==> config.mk <==
export PLATFORM = ihp-sg13g2
export DESIGN_NAME = ai_job_scheduler
export DESIGN_NICKNAME = d
export VERILOG_FILES = /design/src/rtl/ai_sched_pkg.sv /design/src/rtl/ai_job_scheduler_rr_arbiter.sv /design/src/rtl/ai_job_scheduler.sv
export SDC_FILE = /design/constraint.sdc
export NUM_CORES = 1
export LEC_CHECK = 0
export BUFFER_PORTS_ARGS = -buffer_cell sg13g2_buf_2
export CAP_MARGIN = 10
export CORE_MARGIN = 20
export CORE_UTILIZATION = 35
export DETAILED_ROUTE_END_ITERATION = 8
export SLEW_MARGIN = 20
export SYNTH_ARGS = -nofsm -noshare
export SYNTH_HDL_FRONTEND = slang
export SYNTH_SLANG_ARGS = --single-unit
==> constraint.sdc <==
create_clock -name clock -period 7.65 [get_ports clock]
set_input_delay 0.765 -clock clock [delete_from_list [all_inputs] [get_ports clock]]
set_output_delay 0.765 -clock clock [all_outputs]
set_load 0.005 [all_outputs]
==> src/rtl/ai_sched_pkg.sv <==
// Shared types and constants for the AI job scheduler: FSM states, core register
// addresses and bus widths.
package ai_sched_pkg;

    typedef enum logic [2:0] {
        IDLE,
        WR_FIRED,
        WR_HITS,
        WR_SHIPS,
        WR_START,
        WAIT_BUSY,
        WAIT_DONE,
        RESP
    } state_t;

    localparam logic [1:0] AI_ADDR_START = 2'd0;
    localparam logic [1:0] AI_ADDR_FIRED = 2'd1;
    localparam logic [1:0] AI_ADDR_HITS  = 2'd2;
    localparam logic [1:0] AI_ADDR_SHIPS = 2'd3;

    localparam int BOARD_W  = 100;
    localparam int RESULT_W = 104;
    localparam int SHIPS_W  = 5;

endpackage

==> src/rtl/ai_job_scheduler_rr_arbiter.sv <==
// Combinational round-robin arbiter: picks the first request at or after ptr,
// wrapping modulo NUM_REQ, and returns it as one-hot grant plus index.
module rr_arbiter #(
    parameter int NUM_REQ = 2,
    parameter int IDX_W   = $clog2(NUM_REQ)
) (
    input  logic [NUM_REQ-1:0] req,
    input  logic [IDX_W-1:0]   ptr,
    output logic [NUM_REQ-1:0] grant,
    output logic [IDX_W-1:0]   index
);

    logic             found;
    int               cand;
    logic [IDX_W-1:0] cidx;

    always_comb begin
        grant = '0;
        index = '0;
        found = 1'b0;
        cand  = 0;
        cidx  = '0;
        for (int k = 0; k < NUM_REQ; k++) begin
            cand = (int'(ptr) + k) % NUM_REQ;
            cidx = IDX_W'(cand);
            if (!found && req[cidx]) begin
                found       = 1'b1;
                grant[cidx] = 1'b1;
                index       = cidx;
            end
        end
    end

endmodule

==> src/rtl/ai_job_scheduler.sv <==
// Shares one AI probability-density core between NUM_REQ requesters: round-robin
// grant, four-beat register load, wait for completion, return result; watchdog aborts.
module ai_job_scheduler
    import ai_sched_pkg::*;
#(
    parameter int NUM_REQ        = 2,
    parameter int TIMEOUT_CYCLES = 4096
) (
    input  logic                        clock,
    input  logic                        reset,
    input  logic [NUM_REQ-1:0]          req_valid,
    input  logic [NUM_REQ*BOARD_W-1:0]  req_fired,
    input  logic [NUM_REQ*BOARD_W-1:0]  req_hits,
    input  logic [NUM_REQ*SHIPS_W-1:0]  req_ships,
    output logic [NUM_REQ-1:0]          resp_done,
    output logic                        resp_err,
    output logic [RESULT_W-1:0]         resp_data,
    output logic                        busy,
    output logic [1:0]                  ai_addr,
    output logic                        ai_write_en,
    output logic [BOARD_W-1:0]          ai_data_in,
    input  logic                        ai_wait_request,
    input  logic [RESULT_W-1:0]         ai_data_out
);

    localparam int IDX_W = $clog2(NUM_REQ);
    localparam int WD_W  = $clog2(TIMEOUT_CYCLES);

    state_t               state, state_nx;
    logic [IDX_W-1:0]     rr_ptr, grant_idx, arb_idx;
    logic [NUM_REQ-1:0]   arb_grant;
    logic [BOARD_W-1:0]   fired_lat, hits_lat, sel_fired, sel_hits;
    logic [SHIPS_W-1:0]   ships_lat, sel_ships;
    logic [WD_W-1:0]      wd_cnt;
    logic                 wd_expired;

    rr_arbiter #(.NUM_REQ(NUM_REQ), .IDX_W(IDX_W)) u_arb (
        .req   (req_valid),
        .ptr   (rr_ptr),
        .grant (arb_grant),
        .index (arb_idx)
    );

    // One-hot mux of the granted requester's job inputs
    always_comb begin
        sel_fired = '0;
        sel_hits  = '0;
        sel_ships = '0;
        for (int i = 0; i < NUM_REQ; i++) begin
            if (arb_grant[i]) begin
                sel_fired = req_fired[i*BOARD_W +: BOARD_W];
                sel_hits  = req_hits[i*BOARD_W +: BOARD_W];
                sel_ships = req_ships[i*SHIPS_W +: SHIPS_W];
            end
        end
    end

    assign wd_expired = (wd_cnt == WD_W'(TIMEOUT_CYCLES - 1));
    assign resp_done  = (state == RESP) ? (NUM_REQ'(1) << grant_idx) : '0;

    always_comb begin
        state_nx    = state;
        ai_write_en = 1'b0;
        ai_addr     = AI_ADDR_START;
        ai_data_in  = '0;
        case (state)
            IDLE: if (|arb_grant) state_nx = WR_FIRED;
            WR_FIRED: begin
                ai_write_en = 1'b1;
                ai_addr     = AI_ADDR_FIRED;
                ai_data_in  = fired_lat;
                if (!ai_wait_request) state_nx = WR_HITS;
            end
            WR_HITS: begin
                ai_write_en = 1'b1;
                ai_addr     = AI_ADDR_HITS;
                ai_data_in  = hits_lat;
                if (!ai_wait_request) state_nx = WR_SHIPS;
            end
            WR_SHIPS: begin
                ai_write_en = 1'b1;
                ai_addr     = AI_ADDR_SHIPS;
                ai_data_in  = {{(BOARD_W-SHIPS_W){1'b0}}, ships_lat};
                if (!ai_wait_request) state_nx = WR_START;
            end
            WR_START: begin
                ai_write_en = 1'b1;
                ai_addr     = AI_ADDR_START;
                if (!ai_wait_request) state_nx = WAIT_BUSY;
            end
            WAIT_BUSY: begin
                if (wd_expired)           state_nx = RESP;
                else if (ai_wait_request) state_nx = WAIT_DONE;
            end
            // A completion that coincides with expiry is reported as a normal result
            WAIT_DONE: if (!ai_wait_request || wd_expired) state_nx = RESP;
            RESP:      state_nx = IDLE;
            default:   state_nx = IDLE;
        endcase
    end

    always_ff @(posedge clock or posedge reset) begin
        if (reset) begin
            state     <= IDLE;
            rr_ptr    <= '0;
            grant_idx <= '0;
            fired_lat <= '0;
            hits_lat  <= '0;
            ships_lat <= '0;
            wd_cnt    <= '0;
            busy      <= 1'b0;
            resp_err  <= 1'b0;
            resp_data <= '0;
        end else begin
            state <= state_nx;
            case (state)
                IDLE: begin
                    if (|arb_grant) begin
                        grant_idx <= arb_idx;
                        fired_lat <= sel_fired;
                        hits_lat  <= sel_hits;
                        ships_lat <= sel_ships;
                        busy      <= 1'b1;
                    end
                end
                WR_START: if (!ai_wait_request) wd_cnt <= '0;
                WAIT_BUSY: begin
                    wd_cnt <= wd_cnt + WD_W'(1);
                    if (wd_expired) begin
                        resp_err  <= 1'b1;
                        resp_data <= '0;
                    end
                end
                WAIT_DONE: begin
                    wd_cnt <= wd_cnt + WD_W'(1);
                    if (!ai_wait_request) begin
                        resp_err  <= 1'b0;
                        resp_data <= ai_data_out;
                    end else if (wd_expired) begin
                        resp_err  <= 1'b1;
                        resp_data <= '0;
                    end
                end
                RESP: begin
                    rr_ptr   <= (grant_idx == IDX_W'(NUM_REQ - 1)) ? '0 : grant_idx + IDX_W'(1);
                    busy     <= 1'b0;
                    resp_err <= 1'b0;
                end
                default: ;
            endcase
        end
    end

endmodule
==> flow_summary.json, run 1 <==
{
  "grt_usage_pct": 10.2,
  "hpwl_mm": 73.9,
  "fill_cells": 4801,
  "syn_area_um2": 28900,
  "synth_cells": 1707,
  "antenna_found_initial": 0,
  "rr_worst_depth": 12,
  "cts.clk_slew.worst_paths_ps": 20,
  "fin_util_pct": 46.5,
  "muxShareOfSynthArea_pct": 0.314,
  "nWellTaps": 0,
  "cp-end-kind": "primary output",
  "synth_compound_area_share_pct": 15.3,
  "peakVddDrop_uv": 7730,
  "dieArea_um2": 107000,
  "synth_simple_gate_area_share_pct": 19.2,
  "finalMaxSlewViolations": 0,
  "final_cell_area_um2": 37800,
  "layout.area.seq_um2": 16100,
  "fin_crit_ps": 3180,
  "worstSetupStartpointType": "flop",
  "cts_setup_buffers": 0,
  "tightestPinTransition_ps": 430,
  "grt_pass1_wl_mm": 124,
  "syn-num-nets": 2226,
  "finalCritPeriodShare_pct": 41.6,
  "drive_above_1_share_pct": 32.3,
  "rsz0062_at_grt": "false",
  "hold_end": "hits_lat[46]",
  "crit_fanout": 8,
  "worst_r2r_endpoint": "hits_lat[49]",
  "root_buffer": "buf_16",
  "setup-violations-final": 0,
  "dpl_cell_area_um2": 35200,
  "first_iter_violations": 726,
  "cts_tree": "done",
  "min_from": "hits_lat[46]",
  "final_common_cell": "buf_2",
  "nets": 3109,
  "initial_core_util_pct": 35.5,
  "power_mw": 7.14,
  "coreArea_um2": 81200,
  "pin_count": 730,
  "powerDensity_nw_per_um2": 189,
  "crit_arrival_ps": 2420,
  "vias": 15100,
  "area_growth_pct": 30.9,
  "rr_startpoint": "state[1]",
  "numPortBuffers": 729,
  "outcome": "finished, final reports clean",
  "fp-row-count": 75,
  "p_leak_nw": 2980,
  "vias_per_cell": 5.83,
  "ys_ff_latch": 328,
  "required_ps": 6880,
  "hold_depth": 2,
  "wl_mm": 86.8,
  "cts_buffers": 50,
  "synth.avg_cell_area_um2": 16.9,
  "yosys_warnings": 1,
  "grt_start_max_net_pins": 9,
  "grt_pass1_vias": 16000,
  "yosys.area_share.xor_xnor_pct": 0.402,
  "yosysSeqAreaShare_pct": 55.7,
  "maxCapViolations": 0,
  "h-tree-depth": 3,
  "drt-wirelength-per-cell_um": 33.5,
  "die_h_um": 327,
  "remaining_drc_errors": 0,
  "max_slew_margin_pct": 82.9,
  "fanout_violations": 0,
  "hp-class": "flop to flop",
  "fp.dieW_um": 327,
  "r2r_setup_slack_ps": 4980,
  "hold_slack_ps": 278,
  "final_hold_viol_count": 0,
  "postRouteAntennaNets": 0,
  "ys_types": 30,
  "ctsHoldBuffers": 0,
  "fin_worst_skew_ps": 5.53,
  "multiInputGateArea_um2": 10200,
  "cts-resized-gates": 0,
  "insertion_delay_ps": 280,
  "n_antenna_cell": 0,
  "most-common-layout-cells": "buf_2, nand2_1, dfrbpq_1, a22oi_1, buf_1",
  "synth_comb_area_leader": "simple AND/OR/NAND/NOR gates",
  "grt_overflow": 0,
  "cts.sinks": 328,
  "tns_ps": 0,
  "timing.fmax_mhz": 314,
  "dr.pass1.iters": 5,
  "routabilityCongestion": 0.665,
  "critPathKind": "flop to primary output",
  "cts_max_path_buffers": 3
}
flip-flops by register name, summed over array words and instances, names as in the netlist:
register / flops
state: 3
busy: 1
wd_cnt: 12
fired_lat: 100
ships_lat: 5
grant_idx: 1
rr_ptr: 1
hits_lat: 100
resp_err: 1
resp_data: 104
worst max-delay path by stage:
stage / startpoint / to / cells past startpoint
after floorplan: reset / busy / 1
after global placement: state[0] / ai_data_in[18] / 9
after detailed placement: state[0] / ai_data_in[18] / 9
after CTS: state[0] / ai_data_in[18] / 9
after global routing: state[0] / ai_data_in[18] / 9
final: state[0] / ai_data_in[18] / 9
power breakdown:
group          switching (mW)  internal, mW
sequential              0.274          3.40
combinational            1.05         0.813
clock                   0.520          1.08
total                    1.85          5.30
cells by family after synthesis:
| logic type | after synthesis |
|---|---|
| xor gates and xnor gates | 8 |
| muxes | 5 |
| and+or+nand+nor | 696 |
| AOI/OAI and AO/OA | 425 |
| buffers and inverters | 245 |
| DFF | 328 |
metal layers:
layer | track usage, % | up-vias | part of all wire, % | wire length, µm
Metal4 | 0.0358 | 10 | 1.8 | 1560
Metal5 | 0 | - | 0.086 | 75
Metal2 | 22.0 | 7029 | 46 | 40100
Metal1 | - | 7814 | - | -
Metal3 | 18.9 | 271 | 52 | 45100
cells in the mapped netlist (all sizes together):
cell type | instances | area share [%]
nand2 | 421 | 11
dfrbpq | 328 | 56
a22oi | 305 | 11
buf | 138 | 7.0
nor2 | 125 | 3.8
nor2b | 110 | 3.5
a21oi | 109 | 3.4
inv | 107 | 2.0
nor3 | 12 | 0.38
xnor2 | 8 | 0.40
nor4 | 7 | 0.30
o21ai | 7 | 0.22
or2 | 7 | 0.23
mux2 | 5 | 0.31
nand3 | 4 | 0.13
a21o | 3 | 0.13
and2 | 3 | 0.094
and3 | 2 | 0.088
nand2b | 2 | 0.063
a221oi | 1 | 0.050
and4 | 1 | 0.050
nand3b | 1 | 0.044
nand4 | 1 | 0.038
worst max-delay path: stages (launching register included):
cell and delay [ps]:
dfrbpq_1 220, nor2b_1 310, nor2b_1 410, buf_1 320
buf_1 230, buf_1 220, buf_1 180, a22oi_1 110
inv_1 50, buf_2 80
layout make-up:
type / count / share of cell area (%)
Multi-Input combinational cell: 1134 / 27.0
Sequential cell: 328 / 42.5
Inverter: 107 / 1.54
Timing Repair Buffer: 969 / 22.1
Clock buffer: 57 / 6.85
through the flow:
| step | setup slack (ps) | cells |
|---|---|---|
| 2_1_floorplan | 1150 | 1707 |
| 6_report | 4470 | 2595 |
| 4_1_cts | 4390 | 2595 |
| 3_5_place_dp | 4730 | 2538 |
| 5_1_grt | 4180 | 2595 |
| 3_3_place_gp | 4770 | 2538 |
No activity file was read; power rests on OpenSTA's default activity.
==> run 2: changes to the inputs <==
==> constraint.sdc (replaced) <==
create_clock -name clock -period 3.3 [get_ports clock]
set_input_delay 0.33 -clock clock [delete_from_list [all_inputs] [get_ports clock]]
set_output_delay 0.33 -clock clock [all_outputs]
set_load 0.005 [all_outputs]
==> run 2 against run 1 <==
Net effect: power up 130%; cell count up 0.42%; cell area up 0.37%; setup slack worse by 3600 ps; global-route usage up 0.26 points; highest routed layer unchanged; clock power up 130%; critical endpoint is now ai_data_in[42]; largest power group unchanged.
==> flow_summary.json, run 2 (same netlist as run 1, synthesis figures left out) <==
{
  "wl_metal4_mm": 1.95,
  "hold_depth": 3,
  "ctsHoldBuffers": 0,
  "vias": 15300,
  "cts.sinks": 328,
  "h-tree-depth": 3,
  "p_leak_nw": 2970,
  "final_hold_viol_count": 0,
  "grt_usage_pct": 10.4,
  "dieArea_um2": 107000,
  "outcome": "finished, final reports clean",
  "finalMaxSlewViolations": 0,
  "setup-violations-final": 0,
  "cts_setup_buffers": 0,
  "path_buf_inv": 4,
  "timing.fmax_mhz": 407,
  "peakVddDrop_uv": 15900,
  "cts-resized-gates": 0,
  "seqPwrFrac_pct": 51.3,
  "metal2Wirelength_mm": 40.0,
  "multiInputGateArea_um2": 10200,
  "cp_slowest_cell": "nor2b_1",
  "grt_start_max_net_pins": 9,
  "fin_crit_ps": 2460,
  "pwr-share-clk_pct": 22.4,
  "nWellTaps": 0,
  "postRouteAntennaNets": 0,
  "cts_tree": "done",
  "required_ps": 2970,
  "min_from": "ai_data_out[65]",
  "first_iter_violations": 725,
  "grt_pass1_wl_mm": 126,
  "tns_ps": 0,
  "nets": 3120,
  "drt-wirelength-per-cell_um": 34.2,
  "hold_end": "resp_data[65]",
  "reg_top3": "resp_data x104, fired_lat x100, hits_lat x100",
  "routabilityCongestion": 0.665,
  "layout.area.seq_um2": 16100,
  "fin_worst_skew_ps": 12.1,
  "fp-row-count": 75,
  "antenna_found_initial": 0,
  "wl_mm": 89.1,
  "swShare_pct": 26.0,
  "pin_count": 730,
  "insertion_delay_ps": 280,
  "coreArea_um2": 81200,
  "regMostFlops": "resp_data",
  "fill_cells": 4786,
  "most-common-layout-cells": "buf_2, nand2_1, dfrbpq_1, a22oi_1, buf_1",
  "worst_r2r_endpoint": "fired_lat[48]",
  "n_antenna_cell": 0,
  "r2r_setup_slack_ps": 1140,
  "critPathKind": "flop to primary output",
  "cp_top_family": "simple AND/OR/NAND/NOR gates",
  "initial_core_util_pct": 35.5,
  "finalCritPeriodShare_pct": 74.5,
  "maxCapViolations": 0,
  "final_common_cell": "buf_2",
  "cts_buffers": 50,
  "wl_metal3_mm": 47.1,
  "hpwl_mm": 75.4,
  "max_slew_margin_pct": 77.7,
  "die_h_um": 327,
  "dpl_cell_area_um2": 35300,
  "cts.clk_slew.worst_paths_ps": 20,
  "final_cell_area_um2": 37900,
  "numPortBuffers": 729,
  "intPower_mw": 12.3,
  "powerDensity_nw_per_um2": 439,
  "dr.pass1.iters": 5,
  "root_buffer": "buf_16",
  "tightestPinTransition_ps": 560,
  "fanout_violations": 0,
  "drive_above_1_share_pct": 32.8,
  "fp.dieW_um": 327,
  "rr_worst_depth": 9,
  "power_mw": 16.6,
  "cp_cell_sequence": "nor2b_1, nor2b_1, buf_2, buf_1, a22oi_1, inv_1, buf_2",
  "hold_slack_ps": 240,
  "rr_startpoint": "state[2]",
  "crit_fanout": 8,
  "slowest_delay_ps": 540,
  "grt_overflow": 0,
  "cp-end-kind": "primary output",
  "area_growth_pct": 31.3,
  "worstSetupStartpointType": "flop",
  "pwr-share-comb_pct": 26.3,
  "remaining_drc_errors": 0,
  "crit_arrival_ps": 2130,
  "cts_max_path_buffers": 3,
  "hp-class": "primary input to flop",
  "largest_reg_flops": 104,
  "grt_pass1_vias": 16200,
  "rsz0062_at_grt": "false",
  "vias_per_cell": 5.86,
  "switchingPower_mw": 4.32
}
[run 2: changes by cell type in the layout (fill, tap and decap cells not counted), sizes merged]
cell and change:
buf +11
[run 2: power groups by stage]
stage          Sequential, mW  Clock, mW  Combinational (mW)
2_1_floorplan            8.36          0                2.51
3_3_place_gp             8.53          0                4.27
3_5_place_dp             8.56          0                4.37
4_1_cts                  8.53       3.77                4.39
5_1_grt                  8.65       3.91                4.87
6_report                 8.53       3.73                4.38
[run 2: layout make-up]
| cell class | instances | share of cell area (%) |
|---|---|---|
| clock buffer | 57 | 6.82 |
| inverter | 107 | 1.55 |
| multi-input combinational | 1134 | 26.9 |
| sequential | 328 | 42.4 |
| timing repair buffer | 980 | 22.4 |
[run 2: worst max path at each step]
| stage | start | to | slack, ps | cells past startpoint |
|---|---|---|---|---|
| finish | state[0] | ai_data_in[42] | 840 | 7 |
| detailed placement | state[2] | fired_lat[50] | 1090 | 9 |
| global placement | state[0] | fired_lat[50] | 1140 | 9 |
| global route | state[0] | ai_data_in[42] | 590 | 7 |
| floorplan | reset | busy | 1340 | 1 |
| CTS | state[0] | ai_data_in[42] | 760 | 7 |
[run 2: stage by stage]
| stage | util [%] | setup WS [ps] | std cells |
|---|---|---|---|
| finish | 46.7 | 842 | 2606 |
| global route | 46.7 | 595 | 2606 |
| CTS | 46.7 | 758 | 2606 |
| detailed placement | 43.5 | 1090 | 2549 |
| global placement | 43.5 | 1140 | 2549 |
| floorplan | - | 1340 | 1707 |
[run 2: tightest hold or removal path, stage by stage]
cell and delay, ps:
buf_2 60, a21oi_1 70, nor2_1 30
[run 2: metal layers]
metal   up-vias  part of all wire, %  global-route usage [%]
Metal5        -                0.040                       0
Metal2     7147                   45                    21.9
Metal3      270                   53                    19.8
Metal1     7847                    -                       -
Metal4        2                  2.2                  0.0954
==> run 3: changes to the inputs <==
==> constraint.sdc (replaced) <==
create_clock -name clock -period 2.15 [get_ports clock]
set_input_delay 0.215 -clock clock [delete_from_list [all_inputs] [get_ports clock]]
set_output_delay 0.215 -clock clock [all_outputs]
set_load 0.005 [all_outputs]
==> run 3 against run 2 <==
Net effect: routed wire length is 1.6% higher; flip-flop and latch count did not move; register-to-register slack got worse by 660 ps; critical endpoint is now ai_data_in[41]; largest cell class unchanged.
==> flow_summary.json, run 3 (same netlist as run 1, synthesis figures left out) <==
{
  "p_leak_nw": 2950,
  "worstSetupStartpointType": "flop",
  "cp_slowest_cell": "dfrbpq_1",
  "remaining_drc_errors": 0,
  "area_growth_pct": 33.0,
  "vias_per_cell": 5.87,
  "n_antenna_cell": 0,
  "timing.fmax_mhz": 517,
  "reg_top3": "resp_data x104, fired_lat x100, hits_lat x100",
  "drt-wirelength-per-cell_um": 34.2,
  "hp-class": "primary input to flop",
  "drive_above_1_share_pct": 33.0,
  "most-common-layout-cells": "buf_2, nand2_1, dfrbpq_1, a22oi_1, buf_1",
  "dr.pass1.iters": 4,
  "vias": 15500,
  "grt_pass1_vias": 16500,
  "grt_overflow": 0,
  "max_slew_margin_pct": 82.0,
  "antenna_found_initial": 1,
  "slowest_delay_ps": 260,
  "grt_start_max_net_pins": 9,
  "h-tree-depth": 3,
  "nets": 3164,
  "cts_max_path_buffers": 3,
  "ctsHoldBuffers": 0,
  "peakVddDrop_uv": 10900,
  "cp_cell_sequence": "buf_2, nor2b_1, nor2b_1, buf_8, buf_2, buf_1, a22oi_1, inv_1, buf_2",
  "grt_pass1_wl_mm": 128,
  "fp-row-count": 75,
  "cts_tree": "done",
  "wl_mm": 90.5,
  "setup-violations-final": 0,
  "cp-end-kind": "primary output",
  "tightestPinTransition_ps": 451,
  "rsz0062_at_grt": "false",
  "crit_arrival_ps": 1720,
  "cts_setup_buffers": 0,
  "grt_usage_pct": 10.6,
  "grtUsagemetal2_pct": 22.3,
  "cts.sinks": 328,
  "metal3_usage_pct": 19.9,
  "fp.dieW_um": 327,
  "hpwl_mm": 76.6,
  "routabilityCongestion": 0.668,
  "top_usage_layer": "Metal2",
  "final_common_cell": "buf_2",
  "largest_reg_flops": 104,
  "crit_fanout": 8,
  "die_h_um": 327,
  "fin_crit_ps": 1930,
  "cts-resized-gates": 0,
  "dieArea_um2": 107000,
  "tns_ps": 0,
  "required_ps": 1930,
  "fin_worst_skew_ps": 9.79,
  "regMostFlops": "resp_data",
  "powerDensity_nw_per_um2": 670,
  "fanout_violations": 0,
  "cts_buffers": 50,
  "finalCritPeriodShare_pct": 89.9,
  "final_hold_viol_count": 0,
  "first_iter_violations": 829,
  "insertion_delay_ps": 280,
  "maxCapViolations": 0,
  "initial_core_util_pct": 35.5,
  "finalMaxSlewViolations": 0,
  "critPathKind": "flop to primary output",
  "critPathMostFrequentCell": "buf_2",
  "numPortBuffers": 729,
  "outcome": "finished, final reports clean",
  "postRouteAntennaNets": 0,
  "cts.clk_slew.worst_paths_ps": 30,
  "root_buffer": "buf_16",
  "pin_count": 730,
  "nWellTaps": 0,
  "grtUsagemetal4_pct": 0.226,
  "coreArea_um2": 81200,
  "fin_util_pct": 47.2
}
run 3: metrics by stage:
step | hold slack (ps) | setup slack (ps) | total power, mW | instances | area [µm²]
after global routing | 80.5 | 17.7 | 27.0 | 2650 | 38400
after detailed placement | 274 | 461 | 20.0 | 2593 | 35800
after CTS | 71.8 | 135 | 25.8 | 2650 | 38400
final | 124 | 218 | 25.7 | 2650 | 38400
after floorplan | 260 | 301 | 16.7 | 1707 | 28900
after global placement | 270 | 473 | 19.8 | 2592 | 35800
run 3: routing by layer:
layer | wire length, µm | share of wire, %
Metal2 | 40800 | 45
Metal3 | 47400 | 52
Metal4 | 2170 | 2.4
Metal5 | 130 | 0.14
run 3: final timing paths:
check / startpoint / to / slack, ps / cells past startpoint
min in group asynchronous: reset / hits_lat[3] / 170 / 2
hold / removal: ai_data_out[73] / resp_data[73] / 120 / 3
setup / recovery: state[0] / ai_data_in[41] / 220 / 9
setup reg to reg: state[0] / fired_lat[59] / 480 / 8
max in group asynchronous: reset / fired_lat[36] / 1220 / 5
hold reg to reg: fired_lat[65] / fired_lat[65] / 280 / 2
run 3: cell type report:
cell class / instances / area [µm²]
fill: 4785 / 42900
sequential: 328 / 16100
multi-input combinational: 1134 / 10200
timing repair buffer: 1024 / 8960
clock buffer: 57 / 2590
inverter: 107 / 588
run 3: power breakdown:
part / switching (mW) / internal, mW
combinational: 3.80 / 3.06
clock: 1.89 / 3.85
sequential: 1.01 / 12.1
run 3: worst max-delay path: cells and delay by family, from the launching register on:
family / cells / cell delay, ps
buf+inv: 6 / 790
flops: 1 / 260
simple gates: 2 / 290
compound gates: 1 / 110
